--- config.mk ---
export PLATFORM = asap7
export DESIGN_NAME = counter_scheduler
export DESIGN_NICKNAME = d
export VERILOG_FILES = /design/src/rtl/counter_scheduler.sv
export SDC_FILE = /design/constraint.sdc
export NUM_CORES = 1
export LEC_CHECK = 0
export ABC_CLOCK_PERIOD_IN_PS = 1050
export BUFFER_PORTS_ARGS = -buffer_cell BUFx4_ASAP7_75t_R
export CAP_MARGIN = 0
export CORE_ASPECT_RATIO = 1.2
export CORE_UTILIZATION = 60
export CORNER = WC
export CTS_BUF_LIST = BUFx16f_ASAP7_75t_R
export DETAILED_ROUTE_END_ITERATION = 12
export GPL_TIMING_DRIVEN = 0
export PLACE_DENSITY_LB_ADDON = 0.2
export SLEW_MARGIN = 20
export SYNTH_ARGS = -nofsm -noshare
export SYNTH_HDL_FRONTEND = slang
export SYNTH_SLANG_ARGS = --single-unit
--- constraint.sdc ---
# times in ps, capacitances in fF
create_clock -name clock -period 1050 [get_ports clock]
set_clock_uncertainty 5 [all_clocks]
set_input_delay 52.5 -clock clock [delete_from_list [all_inputs] [get_ports clock]]
set_output_delay 52.5 -clock clock [all_outputs]
set_load 0.5 [all_outputs]
--- src/rtl/counter_scheduler.sv ---
// Round-robin scheduler sharing one Size-bit up-counter among several requesters.
// Each winner gets a timed run from 0 up to its latched limit, then a one-cycle done.
//
// Ports:
//   clock   system clock, all state on posedge
//   reset   asynchronous active-high reset
//   req     per-requester level request, held until done
//   limit   packed limits, requester i uses bits [i*Size +: Size]
//   cancel  global abort of the current run
//   grant   one-hot owner of the counter, zero when idle
//   busy    high while running or signalling done
//   done    one-cycle completion pulse to the owner
//   count   shared counter value
module counter_scheduler #(
  parameter int unsigned Size       = 5,
  parameter int unsigned Requesters = 4,
  parameter int unsigned IdxWidth   = 2
) (
  input  logic                         clock,
  input  logic                         reset,
  input  logic [Requesters-1:0]        req,
  input  logic [Requesters*Size-1:0]   limit,
  input  logic                         cancel,
  output logic [Requesters-1:0]        grant,
  output logic                         busy,
  output logic [Requesters-1:0]        done,
  output logic [Size-1:0]              count
);

  typedef enum logic [1:0] {
    IDLE = 2'd0,
    RUN  = 2'd1,
    DONE = 2'd2
  } state_t;

  state_t              state;
  logic [IdxWidth-1:0] ptr;
  logic [IdxWidth-1:0] owner;
  logic [Size-1:0]     lim_q;

  logic [IdxWidth-1:0] win;
  logic [IdxWidth:0]   cand;
  logic                found;
  logic [Size-1:0]     lim_sel;
  logic [IdxWidth-1:0] ptr_nxt;

  // First requesting index at or after ptr, scanning circularly.
  always_comb begin
    win   = ptr;
    found = 1'b0;
    cand  = '0;
    for (int i = 0; i < int'(Requesters); i++) begin
      cand = {1'b0, ptr} + (IdxWidth+1)'(i);
      if (cand >= (IdxWidth+1)'(Requesters)) begin
        cand = cand - (IdxWidth+1)'(Requesters);
      end
      if (!found && req[cand[IdxWidth-1:0]]) begin
        win   = cand[IdxWidth-1:0];
        found = 1'b1;
      end
    end
  end

  // Winner's limit and the pointer value just past the winner.
  always_comb begin
    lim_sel = '0;
    for (int i = 0; i < int'(Requesters); i++) begin
      if (IdxWidth'(i) == win) begin
        lim_sel = limit[i*Size +: Size];
      end
    end
    ptr_nxt = (win == IdxWidth'(Requesters - 1)) ? '0 : win + 1'b1;
  end

  // Scheduler FSM with registered outputs.
  always_ff @(posedge clock or posedge reset) begin
    if (reset) begin
      state <= IDLE;
      ptr   <= '0;
      owner <= '0;
      lim_q <= '0;
      grant <= '0;
      busy  <= 1'b0;
      done  <= '0;
      count <= '0;
    end else begin
      done <= '0;
      case (state)
        IDLE: begin
          if (found) begin
            state <= RUN;
            owner <= win;
            ptr   <= ptr_nxt;
            lim_q <= lim_sel;
            grant <= Requesters'(1) << win;
            busy  <= 1'b1;
            count <= '0;
          end
        end
        RUN: begin
          // Abort wins over completion; count is left where it stopped.
          if (cancel || !req[owner]) begin
            state <= IDLE;
            grant <= '0;
            busy  <= 1'b0;
          end else if (count == lim_q) begin
            state <= DONE;
            grant <= '0;
            done  <= Requesters'(1) << owner;
          end else begin
            count <= count + 1'b1;
          end
        end
        DONE: begin
          state <= IDLE;
          busy  <= 1'b0;
        end
        default: begin
          state <= IDLE;
          grant <= '0;
          busy  <= 1'b0;
        end
      endcase
    end
  end

endmodule

==> results of run 1 <==
registers in the layout (all words and copies together), names as in the netlist:
signal and count:
count 5, lim_q 5, done 4, grant 4, owner 2, ptr 2, state 2, busy 1
final timing paths:
path	from	to	depth (start not counted)
max in group asynchronous	reset	lim_q[3]	3
hold / removal	reset	done[1]	2
hold reg to reg	grant[1]	grant[1]	1
setup / recovery	count[0]	count[3]	6
setup reg to reg	count[0]	count[3]	6
min in group clock	limit[11]	lim_q[1]	3
critical path, cell delays in order (launching register included):
cell	delay, ps
DFFASRHQNx1	124
XNOR2x1	47
AND5x1	46
OR5x1	104
OAI21x1	28
OA211x2	44
BUFx2	26
through the flow:
stage	std cells	hold slack (ps)
floorplan	203	74.6
global placement	290	79.8
detailed placement	291	77.1
CTS	295	21.8
global route	295	22.4
finish	295	22.0
logic make-up (layout without fill, tap and decap cells):
| group | count (synthesis) | in the layout | share of synthesized area |
|---|---|---|---|
| AND/OR/NAND/NOR | 54 | 54 | 0.204 |
| AO/OA/AOI/OAI | 50 | 50 | 0.250 |
| buffers and inverters | 42 | 84 | 0.114 |
| flip-flops | 25 | 25 | 0.382 |
| XOR/XNOR | 7 | 7 | 0.0482 |
| other | 1 | 25 | 0.00176 |
power breakdown:
group          total, uW  switching [uW]  internal [uW]  leakage (uW)
Clock               23.5            7.86           15.7        0.0219
Sequential          35.2            6.04           29.2        0.0542
Combinational       67.9            31.8           35.9         0.277
layout by cell type, fill, tap and decap left out, drive strengths merged:
cell	Yosys	routed
BUF	14	55
INV	28	29
DFFASRHQN	25	25
TIEHI	1	25
NAND2	15	15
AO21	15	15
AND3	13	13
OAI21	7	7
XNOR2	7	7
OR3	6	6
AOI21	6	6
AND2	6	6
OR2	5	5
OA211	4	4
NOR2	4	4
OAI22	3	3
AO32	3	3
OA31	3	3
NOR3	2	2
AO22	2	2
OA221	2	2
OA21	2	2
AND5	1	1
OR4	1	1
AOI221	1	1
AO222	1	1
OR5	1	1
AO221	1	1
per-layer routing:
| metal | track usage | vias up | routed length (um) |
|---|---|---|---|
| M1 | - | 700 | - |
| M3 | 0.180 | 97 | 232 |
| M4 | 0.0345 | 13 | 51 |
| M7 | 0 | - | 0 |
| M6 | 0 | 0 | 0 |
| M2 | 0.170 | 957 | 149 |
| M5 | 0.0290 | 0 | 16 |
final cells by class:
class,count,share of cell area
multi-input combinational,111,0.385
sequential,25,0.293
timing repair buffer,38,0.123
buffer,14,0.0496
tap,50,0.0451
inverter,28,0.0383
tie,25,0.0338
clock buffer,3,0.0298
clock inverter,1,0.00180
==> results_dict.tcl, run 1 <==
set metrics [dict create \
    status "finished, final reports clean" \
    crit_fanout 6 \
    cts.htree.levels 1 \
    grt_overflow 0 \
    yosysMostFrequentCell "INVx1" \
    grt_pass1_wl_um 755 \
    syn_inst 179 \
    avgSynthCellArea_sq_um 0.139 \
    grt_util_all_layers 0.0850 \
    numCtsBuffers 3 \
    fmax_mhz 2190 \
    num_rows 25 \
    drv_slew 0 \
    vias 1767 \
    maxCapViolations 0 \
    timing.final.ws_setup_ps 594 \
    final-hold-violation-count 0 \
    coreArea_sq_um 39.4 \
    dp_hpwl_um 357 \
    clk_latency_ps 51 \
    r2r_setup_slack_ps 594 \
    area_delta_synth_final_pct 30.3 \
    worst-setup-path-type "register to register" \
    die_area_sq_um 71.2 \
    synth-seq-cells 25 \
    yosys.area.top_type_share 0.382 \
    rsz0062_at_grt "false" \
    cts_setup_buffers 0 \
    dieWidth_um 7.87 \
    drive_gt1_frac 0.347 \
    seq_area_sq_um 9.48 \
    startpoint_type "register" \
    diodes 0 \
    synth_top_area_cell "DFFASRHQNx1" \
    io_buffer_count 37 \
    final_area_sq_um 32.3 \
    clockBufferDepth 2 \
    grt_max_degree 18 \
    power_uw 127 \
    setup_viol 0 \
    vdd_drop_max_uv 2870 \
    ant_nets 0 \
    cts_tree "built" \
    multi_input_area_sq_um 12.5 \
    fin_util 0.821 \
    wire_per_inst_um 1.52 \
    p_leak_uw 0.353 \
    grt_pass1_vias 1706 \
    clock-sinks 25 \
    path_clk_slew_ps 16 \
    fin_crit_ps 456 \
    fill_cells 190 \
    wirelength_um 449 \
    root_buffer "BUFx16f" \
    pre_cts_slack_ps 604 \
    worst_pin_slew_ps 124 \
    setup_tns_ps 0 \
    synth.area.top_cells "DFFASRHQNx1 38%, AO21x1 4.9%, INVx1 4.9%" \
    synth_ff_type "DFFASRHQNx1" \
    die_y_um 9.04 \
    crit_path_end_kind "register" \
    arrival_ps 471 \
    synthArstFlopShare 1.00 \
    drc 0 \
    pin_count 41 \
    ys_seq_area_frac 0.382 \
    hold_path_class "input port to async pin" \
    synth_commonest_cells "28 x INVx1, 25 x DFFASRHQNx1, 14 x AO21x1, 14 x NAND2x1, 13 x AND3x1" \
    finalWeightedCongestion 0.495 \
    vias_per_cell 5.99 \
    yosysWarnings 1 \
    finalCritPeriodShare 0.434 \
    netlist_area_sq_um 24.8 \
    firstDrtPassIters 2 \
    netlist-cell-type-count 35 \
    start_util 0.630 \
    hold_buffers 0 \
    nNetsFinal 273 \
    power_density_mw_per_mm2 3920 \
    drt_first_iter_violations 30 \
    dpl-instance-area_sq_um 31.3 \
    crit_required_ps 1065 \
    maxSlewHeadroom 0.613 \
    ctsResizeCount 0 \
]
Note: power is estimated with default switching activity, not from simulation.
==> inputs of run 2 (changes only) <==
--- a/config.mk
+++ b/config.mk
@@ -5,11 +5,11 @@
 export SDC_FILE = /design/constraint.sdc
 export NUM_CORES = 1
 export LEC_CHECK = 0
-export ABC_CLOCK_PERIOD_IN_PS = 1050
+export ABC_CLOCK_PERIOD_IN_PS = 414
 export BUFFER_PORTS_ARGS = -buffer_cell BUFx4_ASAP7_75t_R
 export CAP_MARGIN = 0
 export CORE_ASPECT_RATIO = 1.2
-export CORE_UTILIZATION = 60
+export CORE_UTILIZATION = 50
 export CORNER = WC
 export CTS_BUF_LIST = BUFx16f_ASAP7_75t_R
 export DETAILED_ROUTE_END_ITERATION = 12
==> constraint.sdc (replaced) <==
# times in ps, capacitances in fF
create_clock -name clock -period 414 [get_ports clock]
set_clock_uncertainty 5 [all_clocks]
set_input_delay 20.7 -clock clock [delete_from_list [all_inputs] [get_ports clock]]
set_output_delay 20.7 -clock clock [all_outputs]
set_load 0.5 [all_outputs]
==> run 2 against run 1 <==
Against the previous run: the run now ends with negative setup slack unresolved; global-route usage shrank 0.93 points; final cell count grew 7.5%; via count grew 3.7%; sequential share of layout area shrank 1.5 points; cell area grew 5.5%; sequential cell count is the same.
==> results_dict.tcl, run 2 (synthesized netlist as in run 1, its figures left out) <==
set metrics [dict create \
    reg2reg_from "owner[1]" \
    r2r_end "count[4]" \
    cpMaxStageDelayCell "OR5x1" \
    die_area_sq_um 81.9 \
    area_delta_synth_final_pct 37.5 \
    rsz0062_at_grt "true" \
    finalWeightedCongestion 0.502 \
    path_clk_slew_ps 16 \
    critPathBufInv 2 \
    wire_per_inst_um 1.51 \
    largest_registers "count: 5 flops, lim_q: 5 flops" \
    num_rows 28 \
    wirelength_um 479 \
    drv_slew 0 \
    worst-setup-path-type "register to register" \
    path_cells "BUFx6f > NAND2x1 > OA211x2 > OR5x1 > BUFx3 > NOR2x1 > AO21x2" \
    power_density_mw_per_mm2 9970 \
    dp_hpwl_um 373 \
    grt_overflow 0 \
    crit_fanout 6 \
    io_buffer_count 37 \
    final-hold-violation-count 0 \
    r2r_setup_slack_ps -0.6 \
    p_leak_uw 0.381 \
    crit_family "simple AND/OR/NAND/NOR gates" \
    die_y_um 9.72 \
    status "finished with violations" \
    setup_viol 1 \
    numCtsBuffers 3 \
    fin_crit_ps 415 \
    vdd_drop_max_uv 3840 \
    fin_util 0.709 \
    setup_tns_ps -0.601 \
    placed_cells 297 \
    maxCapViolations 0 \
    wl_m4_um 53 \
    crit_path_end_kind "register" \
    reg2reg_depth 7 \
    clockBufferDepth 2 \
    final_common_cell "BUFx4" \
    pin_count 41 \
    start_util 0.515 \
    cts.htree.levels 1 \
    drive_gt1_frac 0.395 \
    fmax_mhz 2410 \
    grt_util_all_layers 0.0757 \
    ant_nets 0 \
    critPathMaxStageDelay_ps 101 \
    cts_tree "built" \
    clk_latency_ps 51 \
    diodes 0 \
    grt_pass1_wl_um 802 \
    drt-m2-wl_um 163 \
    wl_m3_um 245 \
    nNetsFinal 289 \
    root_buffer "BUFx16f" \
    worst_pin_slew_ps 89.2 \
    drt_first_iter_violations 37 \
    startpoint_type "register" \
    vias_per_cell 5.78 \
    dieWidth_um 8.43 \
    clock-sinks 25 \
    power_uw 340 \
    grt_max_degree 18 \
    finalNonFillerCells 317 \
    coreArea_sq_um 48.2 \
    hold_path_class "input port to async pin" \
    grt_pass1_vias 1793 \
    drc 0 \
    timing.final.ws_setup_ps -0.601 \
    firstDrtPassIters 2 \
    mostFrequentLayoutCells "37 x BUFx4, 27 x INVx1, 25 x DFFASRHQNx1, 25 x TIEHIx1, 16 x BUFx2" \
    vias 1832 \
    crit_required_ps 430 \
    finalCritPeriodShare 1.00 \
    violations "negative setup slack" \
    maxSlewHeadroom 0.721 \
    arrival_ps 430 \
]
[run 2: cell count changes in the layout (fill, tap and decap cells not counted), sizes merged]
cell / change
BUF: +16
[run 2: power breakdown]
part / switching, uW / internal [uW]
logic: 88.2 / 104
clock network: 20.1 / 39.7
registers: 13.5 / 73.9
[run 2: layout make-up]
type                            instances  area [sq um]
Buffer                                 11          1.41
Clock buffer                            3         0.962
Clock inverter                          1        0.0583
Fill cell                             268          14.0
Inverter                               28          1.24
Multi-Input combinational cell        111          12.7
Sequential cell                        25          9.48
Tap cell                               56          1.63
Tie cell                               25          1.09
Timing Repair Buffer                   57          5.54
[run 2: metal layers]
layer  global-route usage  share of wire
M7                      0              0
M6                      0              0
M5                 0.0287          0.033
M4                 0.0282           0.11
M3                  0.147           0.51
M2                  0.168           0.34
[run 2: worst min-delay path: cells and delay by family]
| family | cells | cell delay [ps] |
|---|---|---|
| buffers and inverters | 3 | 90 |
[run 2: what timing repair did]
item | CTS | global route
pin swaps | 8 | 7
gates resized for setup | 3 | 6
setup endpoints to repair | 10 | 10
setup buffers | 12 | 5
endpoints found under the hold margin | 8 | 0
hold buffers | 1 | 0
cloned | 0 | 1
[run 2: worst max-delay path by stage]
stage               startpoint       end  slack [ps]  depth (start not counted)
detailed placement    count[0]  grant[0]         -21                          6
CTS                   owner[1]  count[4]        -0.9                          7
finish                owner[1]  count[4]        -0.6                          7
global placement      count[0]  count[3]         -21                          6
global route          owner[1]  count[4]         -11                          7
floorplan             count[0]  count[3]        -0.9                          6
[run 2: per-stage QoR]
stage / hold WS [ps] / setup WS, ps / instance area, sq um
after floorplan: 52.1 / -0.932 / 25.9
after global placement: 79.0 / -20.7 / 31.3
after detailed placement: 45.2 / -21.4 / 31.5
after CTS: 16.2 / -0.913 / 33.5
after global routing: 16.9 / -11.0 / 34.1
final: 15.6 / -0.601 / 34.1
==> inputs of run 3 (changes only) <==
==> constraint.sdc (replaced) <==
# times in ps, capacitances in fF
create_clock -name clock -period 414 [get_ports clock]
set_clock_uncertainty 5 [all_clocks]
set_input_delay 0 -clock clock [delete_from_list [all_inputs] [get_ports clock]]
set_output_delay 0 -clock clock [all_outputs]
set_load 0.5 [all_outputs]
==> run 3 against run 2 <==
Against the previous run: the flow still finishes with violations (negative setup slack); die area did not move; register-to-register slack barely moved; global-route usage about the same; hold slack got worse by 1.1 ps; combinational power barely moved; non-clock buffer count is 1 higher; critical endpoint unchanged; largest cell class unchanged; largest power group unchanged.
==> results_dict.tcl, run 3 (synthesized netlist as in run 1, its figures left out) <==
set metrics [dict create \
    fin_crit_ps 415 \
    hold_path_class "input port to register" \
    reg2reg_from "owner[1]" \
    vdd_drop_max_uv 3840 \
    die_area_sq_um 81.9 \
    dieWidth_um 8.43 \
    firstDrtPassIters 2 \
    crit_path_end_kind "register" \
    use_m4 0.0276 \
    vias_per_cell 5.81 \
    ant_nets 0 \
    mostFrequentLayoutCells "37 x BUFx4, 27 x INVx1, 25 x DFFASRHQNx1, 25 x TIEHIx1, 17 x BUFx2" \
    final_common_cell "BUFx4" \
    setup_viol 1 \
    numCtsBuffers 3 \
    coreArea_sq_um 48.2 \
    largest_registers "count: 5 flops, lim_q: 5 flops" \
    worst-setup-path-type "register to register" \
    grt_pass1_vias 1798 \
    power_uw 340 \
    top_usage_layer "M2" \
    wirelength_um 482 \
    timing.final.ws_setup_ps -0.607 \
    diodes 0 \
    root_buffer "BUFx16f" \
    area_delta_synth_final_pct 37.8 \
    use_m2 0.169 \
    grt_pass1_wl_um 805 \
    multi_input_area_sq_um 12.7 \
    crit_required_ps 430 \
    startpoint_type "register" \
    drv_slew 0 \
    path_clk_slew_ps 16 \
    wire_per_inst_um 1.52 \
    clockBufferDepth 2 \
    critPathMaxStageDelay_ps 101 \
    fill_cells 266 \
    rsz0062_at_grt "true" \
    num_rows 28 \
    finalCritPeriodShare 1.00 \
    drt_first_iter_violations 37 \
    grt_max_degree 18 \
    die_y_um 9.72 \
    drt-m2-wl_um 166 \
    cts_tree "built" \
    grt_util_all_layers 0.0760 \
    power_density_mw_per_mm2 9950 \
    finalWeightedCongestion 0.502 \
    p_leak_uw 0.382 \
    maxSlewHeadroom 0.721 \
    violations "negative setup slack" \
    hold-worst-slack_ps 14.5 \
    crit_fanout 6 \
    io_buffer_count 37 \
    wl_m4_um 51 \
    cts.htree.levels 1 \
    grt_overflow 0 \
    arrival_ps 430 \
    maxCapViolations 0 \
    status "finished with violations" \
    fin_util 0.710 \
    clk_latency_ps 51 \
    grt.m3_usage 0.148 \
    worst_pin_slew_ps 89.2 \
    cpMaxStageDelayCell "OR5x1" \
    path_cells "BUFx6f > NAND2x1 > OA211x2 > OR5x1 > BUFx3 > NOR2x1 > AO21x2" \
    wl_m3_um 247 \
    start_util 0.515 \
    seq_area_sq_um 9.48 \
    drive_gt1_frac 0.397 \
    fmax_mhz 2410 \
    startpoint "owner[1]" \
    clock-sinks 25 \
    drc 0 \
    pin_count 41 \
    hold_start "limit[10]" \
    nNetsFinal 290 \
    dp_hpwl_um 373 \
    final-hold-violation-count 0 \
    vias 1849 \
]
-- run 3: stage by stage --
step / setup WS, ps / area, sq um / cells / setup TNS (ps)
6_report: -0.607 / 34.2 / 318 / -0.607
5_1_grt: -11.0 / 34.2 / 318 / -17.2
4_1_cts: -0.913 / 33.6 / 314 / -0.913
3_5_place_dp: -21.4 / 31.5 / 297 / -95.9
3_3_place_gp: -20.7 / 31.3 / 296 / -78.3
2_1_floorplan: -0.932 / 25.9 / 203 / -0.932
-- run 3: metal layers --
metal  share of wire  vias to the layer above
M1                 -                      734
M7                 0                        -
M4              0.11                       13
M3              0.51                      113
M6                 0                        0
M2              0.34                      989
M5             0.033                        0
-- run 3: final cells by class --
class,count,area share
Clock buffer,3,0.0281
Tie cell,25,0.0320
Timing Repair Buffer,58,0.164
Sequential cell,25,0.277
Multi-Input combinational cell,111,0.372
Buffer,11,0.0413
Tap cell,56,0.0477
Clock inverter,1,0.00171
Inverter,28,0.0362
-- run 3: power by group --
part | switching [uW] | internal [uW]
sequential | 13.5 | 73.9
clock | 20.1 | 39.7
combinational | 88.3 | 104
-- run 3: repair_timing --
action                                 CTS  global route
endpoints found under the hold margin    8             0
gates resized for setup                  3             6
hold buffers                             2             0
pin swaps                                8             7
setup endpoints to repair               10            10
setup buffers                           12             5
cloned                                   0             1
-- run 3: worst paths after layout --
kind	cells past startpoint	endpoint	slack, ps
max	7	count[4]	-0.6
min	3	lim_q[0]	14
max reg2reg	7	count[4]	-0.6
min reg2reg	1	grant[1]	81
max in group asynchronous	5	lim_q[1]	305
min in group asynchronous	4	done[0]	22
-- run 3: worst max-delay path, delay by kind of cell (launching register included) --
kind,cells,cell delay [ps]
flops,1,86
compound gates,2,88
buf+inv,2,77
simple gates,3,127
